--- config.mk ---
export PLATFORM = ihp-sg13g2
export DESIGN_NAME = multicycle_ctrl
export DESIGN_NICKNAME = d
export VERILOG_FILES = /design/src/rtl/multicycle_ctrl.sv
export SDC_FILE = /design/constraint.sdc
export NUM_CORES = 1
export LEC_CHECK = 0
export BUFFER_PORTS_ARGS = -buffer_cell sg13g2_buf_2
export CAP_MARGIN = 10
export CORE_AREA = 20 20 83 86
export DETAILED_ROUTE_END_ITERATION = 16
export DIE_AREA = 0 0 103 106
export SETUP_SLACK_MARGIN = 0.3
export SLEW_MARGIN = 20
export SYNTH_ARGS = -nofsm -noshare
export SYNTH_HDL_FRONTEND = slang
export SYNTH_SLANG_ARGS = --single-unit
--- constraint.sdc ---
create_clock -name clk -period 1.2 [get_ports clk]
set_clock_uncertainty 0.15 [all_clocks]
set_input_delay 0.12 -clock clk [delete_from_list [all_inputs] [get_ports clk]]
set_output_delay 0.12 -clock clk [all_outputs]
set_load 0.01 [all_outputs]
--- src/rtl/multicycle_ctrl.sv ---
// rtl/multicycle_ctrl.sv - multicycle MIPS control FSM
// State is registered; controls decode combinationally from state and the IR's op/funct fields.
module multicycle_ctrl #(
   parameter int OP_WIDTH   = 6,
   parameter int STATE_BITS = 3
) (
   input  logic                  clk,
   input  logic                  rst,
   input  logic [OP_WIDTH-1:0]   op,
   input  logic [OP_WIDTH-1:0]   funct,
   input  logic                  zero,
   output logic [1:0]            npcop,
   output logic                  RegWre,
   output logic [3:0]            aluop,
   output logic                  PCWr,
   output logic                  sel,
   output logic [1:0]            x1,
   output logic                  wren,
   output logic                  IRWr,
   output logic [1:0]            x2,
   output logic [1:0]            extop,
   output logic                  ill,
   output logic                  retire,
   output logic [STATE_BITS-1:0] state
);

   typedef enum logic [STATE_BITS-1:0] {
      S_FETCH  = STATE_BITS'(0),
      S_DECODE = STATE_BITS'(1),
      S_EXEC   = STATE_BITS'(2),
      S_MEM    = STATE_BITS'(3),
      S_WB     = STATE_BITS'(4)
   } state_t;

   localparam logic [OP_WIDTH-1:0] OP_RTYPE = OP_WIDTH'(6'h00);
   localparam logic [OP_WIDTH-1:0] OP_J     = OP_WIDTH'(6'h02);
   localparam logic [OP_WIDTH-1:0] OP_JAL   = OP_WIDTH'(6'h03);
   localparam logic [OP_WIDTH-1:0] OP_BEQ   = OP_WIDTH'(6'h04);
   localparam logic [OP_WIDTH-1:0] OP_ADDIU = OP_WIDTH'(6'h09);
   localparam logic [OP_WIDTH-1:0] OP_ORI   = OP_WIDTH'(6'h0D);
   localparam logic [OP_WIDTH-1:0] OP_LUI   = OP_WIDTH'(6'h0F);
   localparam logic [OP_WIDTH-1:0] OP_LW    = OP_WIDTH'(6'h23);
   localparam logic [OP_WIDTH-1:0] OP_SW    = OP_WIDTH'(6'h2B);

   localparam logic [OP_WIDTH-1:0] FN_JR    = OP_WIDTH'(6'h08);
   localparam logic [OP_WIDTH-1:0] FN_ADD   = OP_WIDTH'(6'h21);
   localparam logic [OP_WIDTH-1:0] FN_SUB   = OP_WIDTH'(6'h23);
   localparam logic [OP_WIDTH-1:0] FN_AND   = OP_WIDTH'(6'h24);
   localparam logic [OP_WIDTH-1:0] FN_OR    = OP_WIDTH'(6'h25);
   localparam logic [OP_WIDTH-1:0] FN_SLT   = OP_WIDTH'(6'h2A);

   localparam logic [3:0] ALU_ADD = 4'b0000;
   localparam logic [3:0] ALU_SUB = 4'b0001;
   localparam logic [3:0] ALU_AND = 4'b0010;
   localparam logic [3:0] ALU_OR  = 4'b0011;
   localparam logic [3:0] ALU_SLT = 4'b0100;

   state_t     r_state;
   state_t     w_next;
   logic       w_rtype;
   logic       w_rfn_ok;
   logic       w_legal;
   logic [3:0] w_rtype_alu;

   assign w_rtype = (op == OP_RTYPE);
   assign state   = r_state;

   always_comb begin
      w_rfn_ok    = 1'b1;
      w_rtype_alu = ALU_ADD;
      case (funct)
         FN_ADD:  w_rtype_alu = ALU_ADD;
         FN_SUB:  w_rtype_alu = ALU_SUB;
         FN_AND:  w_rtype_alu = ALU_AND;
         FN_OR:   w_rtype_alu = ALU_OR;
         FN_SLT:  w_rtype_alu = ALU_SLT;
         FN_JR:   w_rtype_alu = ALU_ADD;
         default: w_rfn_ok    = 1'b0;
      endcase
   end

   always_comb begin
      case (op)
         OP_RTYPE: w_legal = w_rfn_ok;
         OP_J, OP_JAL, OP_BEQ, OP_ADDIU, OP_ORI, OP_LUI, OP_LW, OP_SW: w_legal = 1'b1;
         default:  w_legal = 1'b0;
      endcase
   end

   always_comb begin
      w_next = S_FETCH;
      npcop  = 2'b00;
      RegWre = 1'b0;
      aluop  = ALU_ADD;
      PCWr   = 1'b0;
      sel    = 1'b0;
      x1     = 2'b00;
      wren   = 1'b0;
      IRWr   = 1'b0;
      x2     = 2'b00;
      extop  = 2'b00;
      ill    = 1'b0;
      retire = 1'b0;
      // Reset holds every control at 0 so an abandoned instruction cannot write.
      if (rst) begin
         case (r_state)
            S_FETCH: begin
               IRWr   = 1'b1;
               PCWr   = 1'b1;
               w_next = S_DECODE;
            end
            S_DECODE: begin
               if (!w_legal) begin
                  ill = 1'b1;
               end else if (op == OP_J) begin
                  PCWr   = 1'b1;
                  npcop  = 2'b10;
                  retire = 1'b1;
               end else if (op == OP_JAL) begin
                  PCWr   = 1'b1;
                  npcop  = 2'b10;
                  w_next = S_WB;
               end else if (w_rtype && funct == FN_JR) begin
                  PCWr   = 1'b1;
                  npcop  = 2'b11;
                  retire = 1'b1;
               end else begin
                  w_next = S_EXEC;
               end
            end
            S_EXEC: begin
               if (w_rtype) begin
                  aluop  = w_rtype_alu;
                  w_next = S_WB;
               end else begin
                  case (op)
                     OP_ADDIU: begin sel = 1'b1; extop = 2'b01; w_next = S_WB; end
                     OP_ORI:   begin aluop = ALU_OR; sel = 1'b1; w_next = S_WB; end
                     OP_LUI:   begin aluop = ALU_OR; sel = 1'b1; extop = 2'b10; w_next = S_WB; end
                     OP_LW, OP_SW: begin sel = 1'b1; extop = 2'b01; w_next = S_MEM; end
                     OP_BEQ: begin
                        aluop  = ALU_SUB;
                        extop  = 2'b01;
                        npcop  = 2'b01;
                        PCWr   = zero;
                        retire = 1'b1;
                     end
                     default: w_next = S_FETCH;
                  endcase
               end
            end
            S_MEM: begin
               if (op == OP_SW) begin
                  wren   = 1'b1;
                  retire = 1'b1;
               end else if (op == OP_LW) begin
                  w_next = S_WB;
               end
            end
            S_WB: begin
               RegWre = 1'b1;
               retire = 1'b1;
               if (w_rtype) begin
                  x1 = 2'b01;
               end else if (op == OP_LW) begin
                  x2 = 2'b01;
               end else if (op == OP_JAL) begin
                  x1 = 2'b10;
                  x2 = 2'b10;
               end
            end
            default: w_next = S_FETCH;
         endcase
      end
   end

   always_ff @(posedge clk) begin
      if (!rst) begin
         r_state <= S_FETCH;
      end else begin
         r_state <= w_next;
      end
   end

endmodule
==> results.sh, run 1 <==
export IMPL_cts_made_buffers=3
export IMPL_drc=0
export IMPL_grt_overflow_total=0
export IMPL_largest_reg_flops=3
export IMPL_drt_wl_total_mm=3.84
export IMPL_ys_warnings_count=1
export IMPL_netSwitchingFraction_pct=27.0
export IMPL_final_setup_viol_count=12
export IMPL_grt_util_metal4_pct=0
export IMPL_dr_pass1_iters=4
export IMPL_antenna_left=0
export IMPL_synth_flop_cell="dfrbpq_1"
export IMPL_critical_path_startpoint_type="flip-flop"
export IMPL_finalWorstPathRequiredPeriod_ns=1.27
export IMPL_synth_top_area_share_pct=15.1
export IMPL_holdPathStages=3
export IMPL_dieArea_sq_um=10900
export IMPL_reg2reg_depth=10
export IMPL_antenna_found_initial=0
export IMPL_tightest_slew_ns=0.216
export IMPL_drt_vias_per_instance=5.17
export IMPL_peakVddDrop_v=0.000689
export IMPL_drive_above_1_share_pct=45.7
export IMPL_yosys_area_top_type="dfrbpq_1"
export IMPL_insertion_delay_ns=0.14
export IMPL_critPathKind="reg2reg"
export IMPL_crit_chain="nor2b_2 -> nor2b_2 -> buf_1 -> buf_1 -> buf_1 -> buf_1 -> buf_2 -> nand2_2 -> o21ai_1 -> and2_1"
export IMPL_initial_core_util_pct=25.8
export IMPL_hpwl_mm=2.87
export IMPL_avgSynthCellArea_sq_um=11.1
export IMPL_tap_cell_count=0
export IMPL_metal2Wirelength_mm=2.14
export IMPL_slowest_stage="dfrbpq_2"
export IMPL_route_metal4_wl_microns=129
export IMPL_grt_util_metal2_pct=13.0
export IMPL_grtUsagemetal3_pct=6.75
export IMPL_hold_buffers=0
export IMPL_pwr_share_seq_pct=39.8
export IMPL_finalHoldViolations=0
export IMPL_gp_congestion=0.523
export IMPL_rr_endpoint="state[1]"
export IMPL_combPwrFrac_pct=35.9
export IMPL_hp_start="op[4]"
export IMPL_ys_seq_area_share_pct=15.1
export IMPL_std_cell_rows=16
export IMPL_p_clk_share_pct=24.3
export IMPL_htreeDepth=1
export IMPL_first_iter_violations=39
export IMPL_tns_ns=-0.442
export IMPL_switchingPower_mw=0.0957
export IMPL_route_metal3_wl_mm=1.58
export IMPL_status="finished, violations left"
export IMPL_grt_max_degree=7
export IMPL_final_common_cell="buf_2"
export IMPL_power_density_nw_per_um2=189
export IMPL_r2r_start="state[1]"
export IMPL_synth_distinct_cells=27
export IMPL_rsz0062_at_grt="yes"
export IMPL_path_max_fanout=3
export IMPL_grt_pass1_wl_mm=5.71
export IMPL_drv_fanout=0
export IMPL_ioPinCount=37
export IMPL_slew_violations=0
export IMPL_cp_top_family="simple AND/OR/NAND/NOR gates"
export IMPL_synth_seq_cells=3
export IMPL_path_depth=10
export IMPL_cp_arrival_ns=1.15
export IMPL_die_w_microns=103
export IMPL_synth_area_leaders="dfrbpq_1 15%, nand2b_1 10%, nor4_2 6.7%"
export IMPL_gr_usage_all_layers_pct=4.69
export IMPL_final_cell_mix="43 x buf_2, 35 x buf_1, 9 x nand2b_1, 6 x inv_1"
export IMPL_core_sq_um=3770
export IMPL_power_mw=0.355
export IMPL_io_buffers=35
export IMPL_cts_tree="done"
export IMPL_max_slew_margin_pct=91.4
export IMPL_clockBufferDepth=2
export IMPL_diodes=0
export IMPL_fmax_mhz=787
export IMPL_r2r_slack_ns=-0.07
export IMPL_critical_path_startpoint="state[1]"
export IMPL_fin_crit_sh_pct=106
export IMPL_path_buf_inv=5
export IMPL_syn_to_final_growth_pct=93.5
export IMPL_wl_per_cell_microns=22.2
export IMPL_hold_end="state[2]"
export IMPL_grt_pass1_vias=884
export IMPL_die_y_microns=106
export IMPL_hold_path_class="in2reg"
export IMPL_fin_ws_ns=-0.0706
export IMPL_violations="setup timing"
export IMPL_cts_reportedPaths_clkPinSlew_ns=0.04
export IMPL_leakagePower_nw=129
export IMPL_cp_end_kind="flip-flop"
export IMPL_grt_busiest_layer="Metal2"
export IMPL_critPathRequiredTime_ns=1.08
export IMPL_cp_slowest_stage_delay_ns=0.19
export IMPL_drv_cap=0
export IMPL_crit_top_cell="buf_1"
export IMPL_layout_nets=189
export IMPL_fill_cells=246
export IMPL_clock_tree_root_cell="buf_2"
export IMPL_syn_area_sq_um=973
export IMPL_p_int_mw=0.259
export IMPL_cts_sinks=3
export IMPL_dr_total_vias=894
export IMPL_syn_inst=88
how the worst max path moves through the flow:
| stage | to |
|---|---|
| after CTS | PCWr |
| after global routing | extop[1] |
| after global placement | PCWr |
| after detailed placement | PCWr |
| after floorplan | retire |
| final | state[1] |
repair_timing:
item                                    4_1_cts  5_1_grt
endpoints found under the hold margin         0        0
resized for setup                            19        9
setup buffers                                24        4
cloned                                        0        0
endpoints found under the setup margin       21       22
pin swaps                                    19        9
worst reg2reg max path, stage delays in order (launching register included):
cell and delay (ns):
dfrbpq_2 0.19, nor2b_2 0.13, nor2b_2 0.14, buf_1 0.08, buf_1 0.06, buf_1 0.07, buf_1 0.06, buf_2 0.07
nand2_2 0.05, o21ai_1 0.05, and2_1 0.11
through the flow:
stage               hold WS, ns  instances  cell area [sq um]  setup slack (ns)  utilization (%)
global route             0.0956        173               1880            -0.169             49.9
finish                   0.0884        173               1880           -0.0706             49.9
detailed placement        0.235        141               1460           -0.0232             38.6
floorplan                 0.120         90               1020             0.166                -
global placement          0.226        141               1460           0.00662             38.6
CTS                      0.0979        169               1820           -0.0594             48.1
cells in the mapped netlist, drive strengths merged, types with 4 or more instances:
| library cell | number |
|---|---|
| nand2 | 8 |
| nand2b | 11 |
| nor4 | 5 |
| o21ai | 4 |
| nor2 | 8 |
| and2 | 5 |
| nor3 | 5 |
| nand3 | 4 |
| inv | 6 |
| nor2b | 4 |
| nand3b | 5 |
| a21oi | 5 |
kinds of logic (layout without fill, tap and decap cells):
logic type | Yosys count | after routing | share of synthesized area [%]
flops | 3 | 3 | 15.1
other cells | 2 | 4 | 1.49
buf+inv | 8 | 91 | 4.85
simple gates | 63 | 63 | 65.9
xor+xnor | 1 | 1 | 1.49
compound gates | 11 | 11 | 11.2
per-layer routing:
metal   up-vias  part of all wire (%)
Metal1      468                     -
Metal3       30                    41
Metal4        0                   3.4
Metal2      396                    56
Metal5        -                     0
power groups by stage:
stage / combinational (mW) / clock (mW) / sequential (mW)
after floorplan: 0.0412 / 0 / 0.143
after global routing: 0.139 / 0.0966 / 0.142
after global placement: 0.0904 / 0 / 0.142
final: 0.127 / 0.0861 / 0.141
after detailed placement: 0.0937 / 0 / 0.143
after CTS: 0.120 / 0.0888 / 0.141
cell type report:
cell class	instances	area, sq um	share of cell area [%]
clock inverters	1	5.44	0.289
inverters	6	34.5	1.83
repair buffers	81	780	41.5
clock buffers	3	27.2	1.45
multi-input cells	75	853	45.3
flip-flops and latches	3	152	8.10
tie cells	4	29.0	1.54
Note: power is estimated with default switching activity, not from simulation.
==> inputs of run 2 (changes only) <==
--- a/config.mk
+++ b/config.mk
@@ -10,6 +10,8 @@
 export CORE_AREA = 20 20 83 86
 export DETAILED_ROUTE_END_ITERATION = 16
 export DIE_AREA = 0 0 103 106
+export PLACE_DENSITY = 0.57
+export RECOVER_POWER = 50
 export SETUP_SLACK_MARGIN = 0.3
 export SLEW_MARGIN = 20
 export SYNTH_ARGS = -nofsm -noshare
==> run 2 against run 1 <==
  * The run still ends with setup timing unresolved
  * Hold slack lost 0.0046 ns
  * Total power grew 5.3%
  * Highest routed layer unchanged
  * Cell count grew 0.58%
  * Flip-flop and latch count is the same
  * Global-route usage grew 0.14 points
  * Setup slack lost 0.0014 ns
  * Utilization grew 3.8 points
  * Clock power grew 2%
  * Combinational power grew 14%
  * First-iteration DRC count grew 31%
  * Critical path type is now reg2out
  * Register-to-register slack gained 0.14 ns
==> results.sh, run 2 (same netlist as run 1, synthesis figures left out) <==
export IMPL_tap_cell_count=0
export IMPL_finalInstanceArea_sq_um=2030
export IMPL_pwr_share_seq_pct=37.9
export IMPL_max_slew_margin_pct=91.7
export IMPL_wl_per_cell_microns=22.3
export IMPL_cts_made_buffers=3
export IMPL_hold_end="state[2]"
export IMPL_insertion_delay_ns=0.14
export IMPL_initial_core_util_pct=25.8
export IMPL_antenna_left=0
export IMPL_drv_fanout=0
export IMPL_placed_area_sq_um=1450
export IMPL_slew_violations=0
export IMPL_p_int_mw=0.273
export IMPL_antenna_found_initial=0
export IMPL_rr_endpoint="state[1]"
export IMPL_final_setup_viol_count=12
export IMPL_peakVddDrop_v=0.000901
export IMPL_cts_tree="done"
export IMPL_dieArea_sq_um=10900
export IMPL_final_common_cell="buf_2"
export IMPL_die_y_microns=106
export IMPL_rsz0062_at_grt="yes"
export IMPL_ioPinCount=37
export IMPL_hp_start="op[4]"
export IMPL_power_density_nw_per_um2=184
export IMPL_combPwrFrac_pct=38.7
export IMPL_core_sq_um=3770
export IMPL_drv_cap=0
export IMPL_grt_pass1_vias=924
export IMPL_std_cell_rows=16
export IMPL_fmax_mhz=786
export IMPL_cp_end_kind="output port"
export IMPL_critical_path_startpoint_type="flip-flop"
export IMPL_gr_usage_all_layers_pct=4.84
export IMPL_r2r_slack_ns=0.07
export IMPL_multi_input_area_sq_um=853
export IMPL_dr_pass1_iters=4
export IMPL_fill_cells=234
export IMPL_cts_sinks=3
export IMPL_violations="setup timing"
export IMPL_holdPathStages=3
export IMPL_status="finished, violations left"
export IMPL_grt_pass1_wl_mm=5.82
export IMPL_netSwitchingFraction_pct=27.0
export IMPL_gp_congestion=0.525
export IMPL_drt_wl_total_mm=3.87
export IMPL_drive_above_1_share_pct=48.3
export IMPL_final_core_util_pct=53.7
export IMPL_cts_reportedPaths_clkPinSlew_ns=0.04
export IMPL_critPathKind="reg2out"
export IMPL_dr_total_vias=896
export IMPL_switchingPower_mw=0.101
export IMPL_htreeDepth=1
export IMPL_drc=0
export IMPL_final_cell_mix="40 x buf_2, 31 x buf_1, 11 x buf_8, 9 x nand2b_1, 6 x inv_1"
export IMPL_clock_tree_root_cell="buf_2"
export IMPL_hpwl_mm=2.75
export IMPL_critical_path_startpoint="state[2]"
export IMPL_critPathRequiredTime_ns=0.93
export IMPL_regArea_sq_um=152
export IMPL_largest_reg_flops=3
export IMPL_io_buffers=35
export IMPL_fin_ws_ns=-0.0720
export IMPL_pre_cts_ws_ns=-0.00120
export IMPL_grt_overflow_total=0
export IMPL_layout_nets=190
export IMPL_leakagePower_nw=126
export IMPL_grt_max_degree=7
export IMPL_hold_path_class="in2reg"
export IMPL_p_clk_share_pct=23.4
export IMPL_drt_vias_per_instance=5.15
export IMPL_power_mw=0.374
export IMPL_cp_arrival_ns=1.00
export IMPL_die_w_microns=103
export IMPL_path_max_fanout=4
export IMPL_diodes=0
export IMPL_syn_to_final_growth_pct=108
export IMPL_finalHoldViolations=0
export IMPL_tightest_slew_ns=0.209
export IMPL_first_iter_violations=51
export IMPL_reg2reg_depth=7
export IMPL_finalWorstPathRequiredPeriod_ns=1.27
export IMPL_r2r_start="state[2]"
export IMPL_fin_crit_sh_pct=106
export IMPL_clockBufferDepth=2
[run 2: worst max path at each step]
stage,end,depth (start not counted)
6_report,retire,7
5_1_grt,retire,7
4_1_cts,retire,7
3_5_place_dp,ill,8
3_3_place_gp,ill,8
2_1_floorplan,retire,5
[run 2: area by class of cell]
cell class	count	area share (%)
timing repair buffer	82	45.7
multi-input combinational	75	42.1
sequential	3	7.52
inverter	6	1.70
tie	4	1.43
clock buffer	3	1.34
clock inverter	1	0.269
[run 2: critical path, stage by stage, from the launching register on]
cell	delay, ns
dfrbpq_2	0.19
buf_8	0.08
nor2b_2	0.07
nor2b_2	0.13
and3_2	0.19
nor3_2	0.04
o21ai_1	0.04
buf_2	0.11
[run 2: layer usage]
layer / GRT usage, % / vias up / wire length, microns
Metal4: 0 / 0 / 143
Metal2: 13.8 / 403 / 2320
Metal3: 6.62 / 24 / 1410
Metal5: 0 / - / 0
Metal1: - / 469 / -
[run 2: power groups by stage]
stage | clock (mW) | sequential [mW] | combinational (mW)
2_1_floorplan | 0 | 0.143 | 0.0412
3_3_place_gp | 0 | 0.143 | 0.0909
3_5_place_dp | 0 | 0.143 | 0.0927
4_1_cts | 0.0869 | 0.142 | 0.128
5_1_grt | 0.0945 | 0.142 | 0.156
6_report | 0.0875 | 0.141 | 0.145
[run 2: what timing repair did]
item                                    CTS  global route
hold buffers                              0             0
setup buffers                            25             5
gates cloned                              0             0
resized for setup                        21            17
endpoints found under the setup margin   20            22
pin swaps                                13            10
hold endpoints to repair                  0             0
[run 2: stage by stage]
stage | std cells | setup TNS, ns | hold WS [ns]
after global placement | 140 | 0 | 0.229
after CTS | 169 | -0.221 | 0.0882
after detailed placement | 140 | -0.00162 | 0.234
after floorplan | 90 | 0 | 0.120
final | 174 | -0.356 | 0.0838
after global routing | 174 | -1.39 | 0.0934
